<file path="config.mk">
export PLATFORM = asap7
export DESIGN_NAME = nn_sample_sequencer_flat
export DESIGN_NICKNAME = d
export VERILOG_FILES = /design/src/rtl/nn_sample_sequencer_if.sv /design/src/rtl/nn_sample_sequencer.sv /design/src/flat_wrapper.sv
export SDC_FILE = /design/constraint.sdc
export NUM_CORES = 1
export LEC_CHECK = 0
export ABC_AREA = 1
export BUFFER_PORTS_ARGS = -buffer_cell BUFx2_ASAP7_75t_R
export CAP_MARGIN = 10
export CORE_MARGIN = 1
export CORE_UTILIZATION = 35
export CORNER = BC
export CTS_BUF_LIST = BUFx8_ASAP7_75t_R
export CTS_CLUSTER_SIZE = 16
export DETAILED_ROUTE_END_ITERATION = 8
export SYNTH_ARGS = -nofsm -noshare
export SYNTH_HDL_FRONTEND = slang
export SYNTH_SLANG_ARGS = --single-unit
</file>
<file path="constraint.sdc">
# times in ps, capacitances in fF
create_clock -name clk -period 244 [get_ports clk]
set_input_delay 24.4 -clock clk [delete_from_list [all_inputs] [get_ports clk]]
set_output_delay 24.4 -clock clk [all_outputs]
set_load 0.5 [all_outputs]
</file>
<file path="src/rtl/nn_sample_sequencer_if.sv">
// rtl/nn_sample_sequencer_if.sv - sample, control and result bundle between the sequencer and the NeuralNetwork
// master = sequencer side, slave = network/host side.
interface nn_sample_sequencer_if #(
  parameter int EPOCH_W = 16
);
  logic               start;
  logic               x_out;
  logic               y_out;
  logic               test_flag;
  logic               nn_reset;
  logic               nn_reset_value;
  logic [1:0]         predicted;
  logic [1:0]         expected;
  logic [1:0]         sample_idx;
  logic [EPOCH_W-1:0] epoch_count;
  logic [2:0]         correct_count;
  logic               busy;
  logic               done;
  logic               pass;
  logic               error;

  modport master (
    input  start, predicted, expected,
    output x_out, y_out, test_flag, nn_reset, nn_reset_value,
           sample_idx, epoch_count, correct_count, busy, done, pass, error
  );

  modport slave (
    output start, predicted, expected,
    input  x_out, y_out, test_flag, nn_reset, nn_reset_value,
           sample_idx, epoch_count, correct_count, busy, done, pass, error
  );
endinterface

</file>
<file path="src/rtl/nn_sample_sequencer.sv">
// rtl/nn_sample_sequencer.sv - XOR train/test stimulus and scoring controller for the NeuralNetwork block
// Optional NN_SEQ_SHUFFLE_EN: per-epoch LFSR pattern shuffle during training.
module nn_sample_sequencer #(
  parameter int SAMPLE_CYCLES = 8,
  parameter int NUM_EPOCHS    = 1000,
  parameter int EPOCH_W       = 16
) (
  input  logic                  clk,
  input  logic                  reset,
  nn_sample_sequencer_if.master bus
);
  localparam int                 CNT_W      = (SAMPLE_CYCLES > 1) ? $clog2(SAMPLE_CYCLES) : 1;
  localparam logic [CNT_W-1:0]   CNT_LAST   = CNT_W'(SAMPLE_CYCLES - 1);
  localparam logic [EPOCH_W-1:0] EPOCH_LAST = EPOCH_W'(NUM_EPOCHS);

  typedef enum logic [2:0] {S_IDLE, S_INIT, S_TRAIN, S_TEST, S_DONE} state_t;

  state_t             r_state, w_state_next;
  logic [CNT_W-1:0]   r_cnt, w_cnt_next;
  logic [1:0]         r_idx, w_idx_next;
  logic [EPOCH_W-1:0] r_epoch, w_epoch_next;
  logic [2:0]         r_correct, w_correct_next;
  logic               r_error, w_error_next;

  logic r_x, r_y, r_test, r_nn_reset, r_nn_reset_value, r_busy, r_done, r_pass;
  logic w_x_next, w_y_next, w_test_next, w_nn_reset_next, w_nn_reset_value_next;
  logic w_busy_next, w_done_next, w_pass_next;

  logic       w_wrap;
  logic       w_epoch_done;
  logic [1:0] w_xor_code;
  logic [1:0] w_mask;
  logic [1:0] w_order_next;

  assign w_wrap       = (r_cnt == CNT_LAST);
  assign w_epoch_done = (r_state == S_TRAIN) && w_wrap && (r_idx == 2'd3);
  assign w_xor_code   = {r_idx[1] ^ r_idx[0], ~(r_idx[1] ^ r_idx[0])};

`ifdef NN_SEQ_SHUFFLE_EN
  logic [7:0] r_lfsr, w_lfsr_next;

  always_comb begin
    w_lfsr_next = r_lfsr;
    if (r_state == S_INIT) begin
      w_lfsr_next = 8'hA5;
    end else if (w_epoch_done) begin
      w_lfsr_next = {r_lfsr[6:0], r_lfsr[7] ^ r_lfsr[5] ^ r_lfsr[4] ^ r_lfsr[3]};
    end
  end

  always_ff @(posedge clk) begin
    if (reset) r_lfsr <= 8'hA5;
    else       r_lfsr <= w_lfsr_next;
  end

  // Shuffle only training; the test pass always walks 00,01,10,11.
  assign w_mask = (w_state_next == S_TRAIN) ? w_lfsr_next[1:0] : 2'b00;
`else
  assign w_mask = 2'b00;
`endif

  always_comb begin
    w_state_next   = r_state;
    w_cnt_next     = r_cnt;
    w_idx_next     = r_idx;
    w_epoch_next   = r_epoch;
    w_correct_next = r_correct;
    w_error_next   = r_error;
    case (r_state)
      S_IDLE: begin
        if (bus.start) w_state_next = S_INIT;
      end
      S_INIT: begin
        w_cnt_next     = '0;
        w_idx_next     = 2'd0;
        w_epoch_next   = '0;
        w_correct_next = 3'd0;
        w_error_next   = 1'b0;
        w_state_next   = S_TRAIN;
      end
      S_TRAIN: begin
        w_cnt_next = w_wrap ? '0 : r_cnt + CNT_W'(1);
        if (w_wrap) begin
          w_idx_next = r_idx + 2'd1;
          if (r_idx == 2'd3) begin
            w_epoch_next = r_epoch + EPOCH_W'(1);
            if (w_epoch_next == EPOCH_LAST) w_state_next = S_TEST;
          end
        end
      end
      S_TEST: begin
        w_cnt_next = w_wrap ? '0 : r_cnt + CNT_W'(1);
        if (w_wrap) begin
          w_idx_next = r_idx + 2'd1;
          if ((bus.predicted == bus.expected) && (bus.predicted != 2'b00)) begin
            w_correct_next = r_correct + 3'd1;
          end
          if (bus.expected != w_xor_code) w_error_next = 1'b1;
          if (r_idx == 2'd3) w_state_next = S_DONE;
        end
      end
      S_DONE: begin
        if (bus.start) w_state_next = S_INIT;
      end
      default: w_state_next = S_IDLE;
    endcase
  end

  // Outputs are registered from the next state so they line up with the state they describe.
  always_comb begin
    w_order_next          = w_idx_next ^ w_mask;
    w_x_next              = 1'b0;
    w_y_next              = 1'b0;
    w_test_next           = 1'b0;
    w_nn_reset_next       = 1'b1;
    w_nn_reset_value_next = 1'b0;
    w_busy_next           = 1'b0;
    w_done_next           = 1'b0;
    w_pass_next           = 1'b0;
    case (w_state_next)
      S_INIT: begin
        w_nn_reset_value_next = 1'b1;
        w_busy_next           = 1'b1;
      end
      S_TRAIN, S_TEST: begin
        w_x_next        = w_order_next[1];
        w_y_next        = w_order_next[0];
        w_test_next     = (w_state_next == S_TEST);
        w_nn_reset_next = 1'b0;
        w_busy_next     = 1'b1;
      end
      S_DONE: begin
        w_done_next = 1'b1;
        w_pass_next = (w_correct_next == 3'd4);
      end
      default: ;
    endcase
  end

  always_ff @(posedge clk) begin
    if (reset) begin
      r_state          <= S_IDLE;
      r_cnt            <= '0;
      r_idx            <= 2'd0;
      r_epoch          <= '0;
      r_correct        <= 3'd0;
      r_error          <= 1'b0;
      r_x              <= 1'b0;
      r_y              <= 1'b0;
      r_test           <= 1'b0;
      r_nn_reset       <= 1'b1;
      r_nn_reset_value <= 1'b0;
      r_busy           <= 1'b0;
      r_done           <= 1'b0;
      r_pass           <= 1'b0;
    end else begin
      r_state          <= w_state_next;
      r_cnt            <= w_cnt_next;
      r_idx            <= w_idx_next;
      r_epoch          <= w_epoch_next;
      r_correct        <= w_correct_next;
      r_error          <= w_error_next;
      r_x              <= w_x_next;
      r_y              <= w_y_next;
      r_test           <= w_test_next;
      r_nn_reset       <= w_nn_reset_next;
      r_nn_reset_value <= w_nn_reset_value_next;
      r_busy           <= w_busy_next;
      r_done           <= w_done_next;
      r_pass           <= w_pass_next;
    end
  end

  assign bus.x_out          = r_x;
  assign bus.y_out          = r_y;
  assign bus.test_flag      = r_test;
  assign bus.nn_reset       = r_nn_reset;
  assign bus.nn_reset_value = r_nn_reset_value;
  assign bus.sample_idx     = r_idx;
  assign bus.epoch_count    = r_epoch;
  assign bus.correct_count  = r_correct;
  assign bus.busy           = r_busy;
  assign bus.done           = r_done;
  assign bus.pass           = r_pass;
  assign bus.error          = r_error;
endmodule

</file>
<file path="src/flat_wrapper.sv">
// flat-port wrapper written by rule: the top's interface ports become plain ports
module nn_sample_sequencer_flat 
#(
  parameter int SAMPLE_CYCLES = 8,
  parameter int NUM_EPOCHS    = 1000,
  parameter int EPOCH_W       = 16
)
  (clk, reset, bus_start, bus_predicted, bus_expected, bus_x_out, bus_y_out, bus_test_flag, bus_nn_reset, bus_nn_reset_value, bus_sample_idx, bus_epoch_count, bus_correct_count, bus_busy, bus_done, bus_pass, bus_error);
  nn_sample_sequencer_if #(.EPOCH_W(EPOCH_W)) bus_i ();
  input  logic clk;
  input  logic reset;
  input wire logic [$bits(bus_i.start)-1:0] bus_start;
  input wire logic [$bits(bus_i.predicted)-1:0] bus_predicted;
  input wire logic [$bits(bus_i.expected)-1:0] bus_expected;
  output wire logic [$bits(bus_i.x_out)-1:0] bus_x_out;
  output wire logic [$bits(bus_i.y_out)-1:0] bus_y_out;
  output wire logic [$bits(bus_i.test_flag)-1:0] bus_test_flag;
  output wire logic [$bits(bus_i.nn_reset)-1:0] bus_nn_reset;
  output wire logic [$bits(bus_i.nn_reset_value)-1:0] bus_nn_reset_value;
  output wire logic [$bits(bus_i.sample_idx)-1:0] bus_sample_idx;
  output wire logic [$bits(bus_i.epoch_count)-1:0] bus_epoch_count;
  output wire logic [$bits(bus_i.correct_count)-1:0] bus_correct_count;
  output wire logic [$bits(bus_i.busy)-1:0] bus_busy;
  output wire logic [$bits(bus_i.done)-1:0] bus_done;
  output wire logic [$bits(bus_i.pass)-1:0] bus_pass;
  output wire logic [$bits(bus_i.error)-1:0] bus_error;
  assign bus_i.start = bus_start;
  assign bus_i.predicted = bus_predicted;
  assign bus_i.expected = bus_expected;
  assign bus_x_out = bus_i.x_out;
  assign bus_y_out = bus_i.y_out;
  assign bus_test_flag = bus_i.test_flag;
  assign bus_nn_reset = bus_i.nn_reset;
  assign bus_nn_reset_value = bus_i.nn_reset_value;
  assign bus_sample_idx = bus_i.sample_idx;
  assign bus_epoch_count = bus_i.epoch_count;
  assign bus_correct_count = bus_i.correct_count;
  assign bus_busy = bus_i.busy;
  assign bus_done = bus_i.done;
  assign bus_pass = bus_i.pass;
  assign bus_error = bus_i.error;
  nn_sample_sequencer #(.SAMPLE_CYCLES(SAMPLE_CYCLES), .NUM_EPOCHS(NUM_EPOCHS), .EPOCH_W(EPOCH_W)) u_core (.clk(clk), .reset(reset), .bus(bus_i));
endmodule
</file>
After elaboration in Yosys (flattened, before gate mapping)
Cells that the tools add are included.
Widths: inputs -> output; s select.

word-level totals
  word-level logic and storage cells = 78
  output and inout bits = 30
  register bits = 36
  input port bits = 7

operators by class
  eq/ne operators = 18
  muxes and demuxes = 24
  add/subtract/negate cells = 4
  reduce and logical (&&, ||, !) cells = 14
  bitwise gates (word level) = 4

operators by type and width
  cell                   number
  $mux 16                2
  $pmux 16 s2            1
  $mux 3                 9
  $add 16x1->16 const B  1
  $eq 16x10->1 const B   1
  $eq 3x2->1 const B     4
  $eq 3x3->1 const B     4
  $pmux 3 s2             2
  $pmux 3 s4             1
  $reduce_or 2->1        5
  $reduce_bool 2->1      4
  $add 3x1->3 const B    2
  $eq 3x1->1 const B     2
  $mux 1                 6
  $ne 2x1->1 const B     3
  $reduce_and 3->1       2
  $pmux 2 s2             1
  $logic_not 3->1        1
  $not 1->1              3
  $reduce_or 3->1        1
  $add 2x1->2 const B    1
  $eq 2x2->1             1
  $eq 2x2->1 const B     1
  $mux 2                 1
  other kinds (5)        5

Logic depth before layout (Yosys ltp)
Gate-level depths: netlist (run 1).

  depth in word-level cells = 10
  mapped depth = 10

Least setup slack after synthesis (run 1)
No wires, ideal clock.

  kind = register to register
  start point = register u_core.r_epoch[1] (netlist: u_core.bus.epoch_count[1])
  end point = register u_core.r_busy (netlist: u_core.bus.busy)
  path buffers = 0
  setup slack = 42.4 ps
  arrival time = 187.5 ps
  required time = 229.9 ps
  cell stages (with the launch flop) = 11
  cell sequence = DFFHQNx1 > NOR2x2 > NAND2x2 > NOR2x2 > NAND2x1 > NOR2x1 > NOR2x1 > OAI21x1 > NOR2x1 > AOI21x1 > AOI21x1

between the ends
  cells in the longest elaborated chain, start to end = 9
  elaborated cells on any way between the ends = 11
  classes of those cells = add/sub: 1; eq/ne: 4; mux: 5; reduce/logical: 1

ends and longest elaborated chain
  element                                          line                        text
  start: declaration                               nn_sample_sequencer.sv:21   logic [EPOCH_W-1:0] r_epoch, w_epoch_next;
  start signal: assignment                         nn_sample_sequencer.sv:160  r_epoch <= w_epoch_next;
  $add 16x1->16 (*)                                nn_sample_sequencer.sv:86   w_epoch_next = r_epoch + EPOCH_W'(1);
  $eq 16x10->1 (*)                                 nn_sample_sequencer.sv:87   if (w_epoch_next == EPOCH_LAST) w_state_next = S_TEST;
  $mux 3 (*)                                       nn_sample_sequencer.sv:87
  $mux 3 (*)                                       nn_sample_sequencer.sv:85   if (r_idx == 2'd3) begin
  $mux 3 (*)                                       nn_sample_sequencer.sv:83   if (w_wrap) begin
  $pmux 3 s4 (*)                                   nn_sample_sequencer.sv:69   case (r_state)
  $eq 3x1->1 / $eq 3x2->1 (equally long branches)  nn_sample_sequencer.sv:120  case (w_state_next)
  $reduce_or 3->1 (no line) (*)                    --
  $mux 1 (*)                                       nn_sample_sequencer.sv:120
  end signal: assignment                           nn_sample_sequencer.sv:168  r_busy <= w_busy_next;
  end: declaration                                 nn_sample_sequencer.sv:25   logic r_x, r_y, r_test, r_nn_reset, r_nn_reset_value, r_busy, r_done, r_pass;

Every way passes the cells marked *; elsewhere a longest branch is shown, timed or not.
A chain may end at the register's enable or synchronous reset.

Worst setup path after layout (run 1)
Ends and elaborated chain as after synthesis.

==> qor.csv, run 1 <==
metric;value;unit
post-synthesis compound-gate area fraction;15.02;%
routed wire length;535;µm
total placed cells including tap cells;345;
CTS tree;done;
Crit Path Class;reg2reg;
Num CTS Buffers;5;
cts hold-fix bufs;0;
CP max stage delay;54;ps
clock-pin slew on the worst setup and hold paths;12;ps
M2 Wirelength;236;µm
XOR/XNOR Fraction of Synth Area;4.957;%
fin crit share;88.77;%
most frequent cell after synthesis;INVx1;
Flop pwr share;49.9;%
first-pass GRT wire length;869;µm
H-tree depth;2;
Clock Latency Late Sink;36;ps
post-route setup TNS;0;ps
CTS root buffer;BUFx8;
largest net degree at the start of global routing;20;
Min Hold Slack;2.930;ps
DR WL M4;50;µm
endpoints failing setup;0;
top cell type's share of synthesized area;35.05;%
Setup Skew;1.697;ps
ys flop type;DFFHQNx1;
Syn Nets;251;
synthesized area;29.12;µm²
DR WL M3;230;µm
clock network power share;40.4;%
Setup crit end kind;flip-flop;
Die X;11.12;µm
critical path's top delay family;simple AND/OR/NAND/NOR gates;
P_leak;21.22;nW
Final Max Slew Viols;0;
via count;1961;
GR Overflow Total;0;
synthesis-to-layout area growth;19.23;%
Finished Cell Area;34.72;µm²
FP Rows;33;
Hold/Removal Path Class;in2reg;
reg2reg start;u_core.bus.epoch_count[1];
Max-Slew Margin vs Limit;70.38;%
Hold Path End;u_core.bus.nn_reset_value;
gr usage total;5.501;%
final net count;293;
Pint;0.3394;mW
final hold vios;0;
Worst Max-Slew Pin Slew;94.77;ps
Max-cap violations;0;
CP startpoint kind;flip-flop;
fillers;435;
P_sw;0.1150;mW
CP Data Required Time;270;ps
asr flop ratio synth;0;%
die area;123.7;µm²
Die Height;11.12;µm
R2R Setup Slk;27;ps
Synth Area per Inst;0.1193;µm²
IO Pins;37;
post-layout min period;216.6;ps
most used cell, CP;NOR2x1;
layout cell share with drive strength beyond 1;30.66;%
PD cells;13090;nW/µm²
core area;80.83;µm²
commonest cells in the synthesized netlist;INVx1, DFFHQNx1, NOR2x1, NAND2x1, AND2x2;
synth top area cells;DFFHQNx1, NOR2x1, INVx1, NAND2x1, AND2x2;
DR DRC count;0;
Worst setup startpoint;u_core.bus.epoch_count[1];
IR drop worst, VDD;0.003817;V
area leader, netlist;DFFHQNx1;
area share of and/or/nand/nor cells after synthesis;35.55;%
critical-path cell list;NOR2x2, NAND2x2, NOR2x2, NAND2x1, NOR2x1, NOR2x1, OAI21x1, NOR2x1, AOI21x1, AOI21x1;
vias in the first global route;1940;
status;finished clean;
Worst Path Arrival;242;ps
Worst R2R End;u_core.bus.busy;
post-DP HPWL;427.7;µm
post-CTS sizing;0;
Via density;5.555;
Initial Util;36.02;%
Yosys warning total;1;
area share of fa/ha/maj cells after synthesis;0;%
placed cell areas;33.61;µm²
crit path buf inv count;0;
Comb pwr share;9.7;%
Avg WL per Cell;1.516;µm
DR iter-0 viols;45;
top sig layer;M5;
non-filler cells, final;353;
unrepaired setup endpoints after global routing;no;
path depth of the worst reg2reg path;10;
clk sinks;35;
gpl congestion;0.5301;
Ant. Diodes;0;
Gate Count Post-Synth;244;
slowest CP cell;DFFHQNx1;
Post-CTS Setup Bufs;0;
Pre-Repair DR Iteration Count;3;
antenna viol nets, final;0;
IO buf count;36;
Yosys reg bits;35;
worst-path fanout max;5;
sw frac;25.30;%
sequential share of the synthesized area;35.05;%
largest family of logic cells by synthesized area;simple AND/OR/NAND/NOR gates;
Synth cell types;28;
CTS Buffer Depth;2;
hold path cells;2;
min-delay src;bus_start;
Max Freq;4.617;GHz
-- worst reg2reg max path, stage delays in order (launching register included) --
cell and delay, ps:
DFFHQNx1 54, NOR2x2 20, NAND2x2 21, NOR2x2 22
NAND2x1 16, NOR2x1 14, NOR2x1 14, OAI21x1 9
NOR2x1 10, AOI21x1 14, AOI21x1 12
-- cells by family (layout without fill, tap and decap cells) --
logic type / Yosys count / after routing
AOI/OAI and AO/OA: 39 / 39
xor gates and xnor gates: 9 / 9
buffers and inverters: 58 / 101
DFF: 35 / 35
and+or+nand+nor: 103 / 103
-- state kept, by name, summed over array words and instances, names as in the netlist, 2 cells and up --
register / cells
u_core.bus.correct_count: 3
u_core.bus.epoch_count: 16
u_core.bus.sample_idx: 2
u_core.r_cnt: 3
u_core.r_state: 3
-- through the flow --
| step | util [%] | worst slack (ps) | power, mW |
|---|---|---|---|
| 2_1_floorplan | - | 42.37 | 0.2685 |
| 3_3_place_gp | 41.58 | 27.02 | 0.2774 |
| 3_5_place_dp | 41.58 | 29.02 | 0.2777 |
| 4_1_cts | 42.95 | 27.66 | 0.4575 |
| 5_1_grt | 42.95 | 15.69 | 0.4656 |
| 6_report | 42.95 | 27.41 | 0.4544 |
-- cell type report --
| type | instances | area, µm² | share of cell area (%) |
|---|---|---|---|
| Clock buffer | 5 | 0.8748 | 2.520 |
| Inverter | 55 | 2.508 | 7.224 |
| Sequential cell | 35 | 10.21 | 29.40 |
| Multi-Input combinational cell | 151 | 16.17 | 46.58 |
| Clock inverter | 3 | 0.2333 | 0.6720 |
| Timing Repair Buffer | 38 | 2.799 | 8.064 |
| Tap cell | 66 | 1.925 | 5.544 |
-- placed cells by master, fill, tap and decap left out, types with 2 or more instances in the layout --
master and count:
NAND3x1 8, OAI21x1 6, AOI21x1 5, INVx2 2, INVx1 52, AND3x1 11, NAND2x2 3, AO22x1 3
NAND2x1 21, OAI22x1 2, NOR3x1 3, BUFx2 36, BUFx3 2, INVx4 2, OA211x2 5, NOR2x1 32
OR4x1 3, NOR2x2 5, BUFx8 5, DFFHQNx1 35, AND2x2 16, XOR2x2 8, AO32x1 5, AO21x1 11
-- power by group through the flow --
| stage | registers [mW] | logic [mW] | clock network [mW] |
|---|---|---|---|
| 2_1_floorplan | 0.233 | 0.0352 | 0 |
| 3_3_place_gp | 0.234 | 0.0439 | 0 |
| 3_5_place_dp | 0.234 | 0.0441 | 0 |
| 4_1_cts | 0.227 | 0.0443 | 0.186 |
| 5_1_grt | 0.227 | 0.0465 | 0.192 |
| 6_report | 0.227 | 0.0440 | 0.184 |
-- metal layers --
metal	vias to the layer above	global-route usage (%)
M1	848	-
M2	1004	12.95
M3	87	9.795
M4	22	2.515
M5	0	1.764
M6	0	0
M7	-	0
-- worst max-delay path by stage --
stage | to | cells past startpoint
2_1_floorplan | u_core.bus.busy | 10
3_3_place_gp | u_core.bus.busy | 10
3_5_place_dp | u_core.bus.busy | 10
4_1_cts | u_core.bus.busy | 10
5_1_grt | u_core.bus.busy | 10
6_report | u_core.bus.busy | 10
(Power assumes the default switching activity.)
==> run 2: changes to the inputs <==
Settings changed: CAP_MARGIN 10 to 20, CORE_ASPECT_RATIO from default to 1.1.
==> run 2 against run 1 <==
Worst setup slack better by 2.9 ps; global-route usage hardly changed; power is 0.87% lower; via count grew 0.71%; sequential share of layout area about the same; count of clock-buffer cells in the layout did not move; die area is essentially flat; critical endpoint is now u_core.bus.epoch_count[15].
==> qor.csv, run 2 (synthesized netlist as in run 1, its figures left out) <==
metric;value;unit
synthesis-to-layout area growth;19.18;%
clock-pin slew on the worst setup and hold paths;12;ps
placed cell areas;33.64;µm²
DR WL M3;269;µm
slowest CP cell;DFFHQNx1;
post-layout power;0.4504;mW
GR Overflow Total;0;
worst-path fanout max;10;
CP Data Required Time;277;ps
most used cell, CP;NOR2x2;
clk sinks;35;
most frequent cells in the layout;INVx1, BUFx2, DFFHQNx1, NOR2x1, NAND2x1;
Pint;0.3380;mW
routed wire length;528;µm
IR drop worst, VDD;0.003703;V
Crit Path Class;reg2reg;
Hold/Removal Path Class;in2reg;
CP startpoint kind;flip-flop;
R2R Setup Slk;30;ps
first-pass GRT wire length;853;µm
sw frac;24.97;%
endpoints failing setup;0;
Die Height;11.57;µm
unrepaired setup endpoints after global routing;no;
Setup Skew;2.114;ps
status;finished clean;
Via density;5.548;
die area;123.7;µm²
Ant. Diodes;0;
Clock Latency Late Sink;37;ps
gr usage total;5.477;%
DR iter-0 viols;44;
crit path buf inv count;2;
IO buf count;36;
DR WL M4;37;µm
P_sw;0.1125;mW
M2 Wirelength;199;µm
post-DP HPWL;435.6;µm
CTS tree;done;
FP Rows;35;
fillers;456;
post-CTS sizing;0;
Finished Cell Area;34.70;µm²
post-layout min period;213.7;ps
Multi-input gate area;16.17;µm²
via count;1975;
Num CTS Buffers;5;
max reg flops;16;
Comb pwr share;9.7;%
final hold vios;0;
Final Max Slew Viols;0;
vias in the first global route;1932;
total placed cells including tap cells;348;
CTS Buffer Depth;2;
core area;81.65;µm²
critical path's top delay family;simple AND/OR/NAND/NOR gates;
largest net degree at the start of global routing;20;
clock network power share;40.0;%
Worst Path Arrival;247;ps
cts hold-fix bufs;0;
Avg WL per Cell;1.483;µm
DR DRC count;0;
critical-path cell list;INVx5, NOR2x2, NAND2x2, NOR2x2, INVx1, OR4x1, AO21x1, AND2x2;
antenna viol nets, final;0;
Post-CTS Setup Bufs;0;
final net count;292;
Pre-Repair DR Iteration Count;4;
IO Pins;37;
layout cell share with drive strength beyond 1;30.07;%
fin crit share;87.57;%
Setup crit end kind;flip-flop;
gpl congestion;0.5549;
non-filler cells, final;356;
Flop pwr share;50.4;%
Reg area;10.21;µm²
commonest non-fill, non-tap cell in the layout;INVx1;
CTS root buffer;BUFx8;
PD cells;12980;nW/µm²
H-tree depth;2;
Die X;10.70;µm
Initial Util;35.66;%
Min Hold Slack;1.351;ps
post-route setup TNS;0;ps
Max-Slew Margin vs Limit;70.67;%
Max Freq;4.680;GHz
CP max stage delay;58;ps
P_leak;21.01;nW
Max-cap violations;0;
Worst Max-Slew Pin Slew;93.84;ps
## run 2: cell count changes in the layout (fill, tap and decap cells not counted), sizes merged
cell | before | now
BUF | 43 | 42
## run 2: worst register-to-register path, delay by kind of cell (launching register included)
| kind | cells | stage delay [ps] |
|---|---|---|
| AND/OR/NAND/NOR | 5 | 97 |
| AO/OA/AOI/OAI | 1 | 19 |
| flip-flops | 1 | 58 |
| buffers and inverters | 2 | 37 |
## run 2: cell type report
type                            count  share of cell area [%]
Multi-Input combinational cell    151                   46.60
Sequential cell                    35                   29.41
Timing Repair Buffer               37                   7.815
Inverter                           55                   7.227
Tap cell                           70                   5.882
Clock buffer                        5                   2.521
Clock inverter                      3                  0.5462
## run 2: per-layer routing
metal	GRT usage [%]	share of wire [%]
M2	10.64	38
M3	11.62	51
M6	0	0
M5	2.079	4.0
M4	2.264	7.0
M7	0	0
## run 2: stage by stage
step                      worst slack (ps)  utilization, %
after floorplan                      42.37               -
after global placement               25.80           41.20
after detailed placement             27.59           41.20
after CTS                            30.70           42.50
after global routing                 22.46           42.50
final                                30.34           42.50
## run 2: power by group through the flow
stage	logic [mW]	clock network (mW)	registers [mW]
final	0.0435	0.180	0.227
after global placement	0.0440	0	0.234
after global routing	0.0459	0.188	0.227
after floorplan	0.0352	0	0.233
after detailed placement	0.0439	0	0.234
after CTS	0.0440	0.182	0.227
## run 2: worst paths after layout
path         cells after the start                       from                         end
max                              8          u_core.r_state[2]  u_core.bus.epoch_count[15]
min                              2                  bus_start   u_core.bus.nn_reset_value
max reg2reg                      8          u_core.r_state[2]  u_core.bus.epoch_count[15]
min reg2reg                      2  u_core.bus.epoch_count[2]   u_core.bus.epoch_count[2]
==> run 3: changes to the inputs <==
Settings changed: CORE_UTILIZATION 35 to 55, PLACE_DENSITY from default to 0.79.
==> run 3 against run 2 <==
Cell area down 0.76%; largest cell class unchanged; clock power up 14%; maximum frequency down 0.14%; sequential share of layout area up 0.22 points; sequential power about the same; combinational power about the same; critical endpoint is now u_core.bus.busy.
==> qor.csv, run 3 (synthesized netlist as in run 1, its figures left out) <==
metric;value;unit
status;finished clean;
Hold/Removal Path Class;in2reg;
core area;49.99;µm²
vias in the first global route;2012;
worst-path fanout max;5;
Max-Slew Margin vs Limit;70.50;%
Flop pwr share;47.6;%
P_leak;21.22;nW
FP Rows;27;
DR WL M3;249;µm
Comb pwr share;9.2;%
post-layout min period;214.0;ps
Setup crit end kind;flip-flop;
Clock Latency Late Sink;36;ps
IO Pins;37;
Crit Path Class;reg2reg;
Post-CTS Setup Bufs;0;
PD cells;13860;nW/µm²
final hold vios;0;
gr usage total;7.725;%
H-tree depth;2;
Setup Skew;1.931;ps
via count;2009;
cts hold-fix bufs;0;
DR DRC count;0;
endpoints failing setup;0;
unrepaired setup endpoints after global routing;no;
largest net degree at the start of global routing;20;
CTS Buffer Depth;2;
top sig layer;M5;
commonest non-fill, non-tap cell in the layout;INVx1;
non-filler cells, final;340;
P_sw;0.1066;mW
sw frac;22.32;%
Initial Util;58.24;%
DR iter-0 viols;28;
GR Overflow Total;0;
hold path cells;2;
layout cell share with drive strength beyond 1;30.07;%
CP startpoint kind;flip-flop;
Worst Max-Slew Pin Slew;94.41;ps
Via density;5.909;
fillers;277;
CP Data Required Time;268;ps
post-CTS sizing;0;
first-pass GRT wire length;828;µm
Max-cap violations;0;
Die X;8.937;µm
post-DP HPWL;401.7;µm
clk sinks;35;
Avg WL per Cell;1.450;µm
die area;86.07;µm²
routed wire length;493;µm
Reg area;10.21;µm²
M2 Wirelength;188;µm
DR WL M4;34;µm
Pint;0.3708;mW
post-route setup TNS;0;ps
path depth of the worst reg2reg path;10;
Num CTS Buffers;5;
Die Height;9.631;µm
max reg flops;16;
fin crit share;87.69;%
gpl congestion;0.5363;
synthesis-to-layout area growth;18.28;%
Multi-input gate area;16.17;µm²
clock network power share;43.2;%
total placed cells including tap cells;332;
IO buf count;36;
Ant. Diodes;0;
Max Freq;4.674;GHz
antenna viol nets, final;0;
Worst Path Arrival;238;ps
IR drop worst, VDD;0.004093;V
Final Max Slew Viols;0;
clock-pin slew on the worst setup and hold paths;11;ps
most frequent cells in the layout;INVx1, BUFx2, DFFHQNx1, NOR2x1, NAND2x1;
CTS root buffer;BUFx8;
CTS tree;done;
Pre-Repair DR Iteration Count;2;
final net count;292;
[run 3: changes by cell type in the layout (fill, tap and decap cells not counted), sizes merged]
cell / before / now
INV: 58 / 56
BUF: 42 / 44
[run 3: worst paths after layout]
path	startpoint	to	slack (ps)
setup / recovery	u_core.bus.epoch_count[1]	u_core.bus.busy	30
hold / removal	bus_start	u_core.bus.nn_reset_value	4
setup reg to reg	u_core.bus.epoch_count[1]	u_core.bus.busy	30
hold reg to reg	u_core.bus.epoch_count[2]	u_core.bus.epoch_count[2]	52
[run 3: stage by stage]
stage	total power [mW]	worst slack [ps]	cell area, µm²	utilization [%]	hold WS [ps]
2_1_floorplan	0.2685	42.37	29.12	-	24.41
3_3_place_gp	0.2772	33.50	33.17	66.35	41.27
3_5_place_dp	0.2773	31.23	33.17	66.35	41.29
4_1_cts	0.4782	30.90	34.44	68.88	3.304
5_1_grt	0.4862	23.04	34.44	68.88	2.854
6_report	0.4774	30.03	34.44	68.88	3.796
[run 3: worst max-delay path: stages (launching register included)]
cell      delay, ps
DFFHQNx1         53
NOR2x2           19
NAND2x2          21
NOR2x2           20
NAND2x1          15
NOR2x1           14
NOR2x1           14
OAI21x1           9
NOR2x1            9
AOI21x1          13
AOI21x1          11
[run 3: power groups by stage]
stage                     Clock, mW  Sequential [mW]  Combinational (mW)
final                         0.206            0.227              0.0438
after global routing          0.213            0.227              0.0459
after CTS                     0.207            0.227              0.0439
after detailed placement          0            0.234              0.0435
after global placement            0            0.234              0.0434
after floorplan                   0            0.233              0.0352
[run 3: area by class of cell]
cell class              count  area share, %
multi-input cells         151          46.95
clock inverters             1         0.1270
repair buffers             37          7.875
flip-flops and latches     35          29.64
well taps                  54          4.572
inverters                  55          7.282
clock buffers               7          3.556
[run 3: per-layer routing]
layer  vias up  global-route usage (%)
M1         846                       -
M2        1052                   15.02
M3          86                   16.52
M4          25                   2.868
M5           0                   3.130
M6           0                       0
M7           -                       0
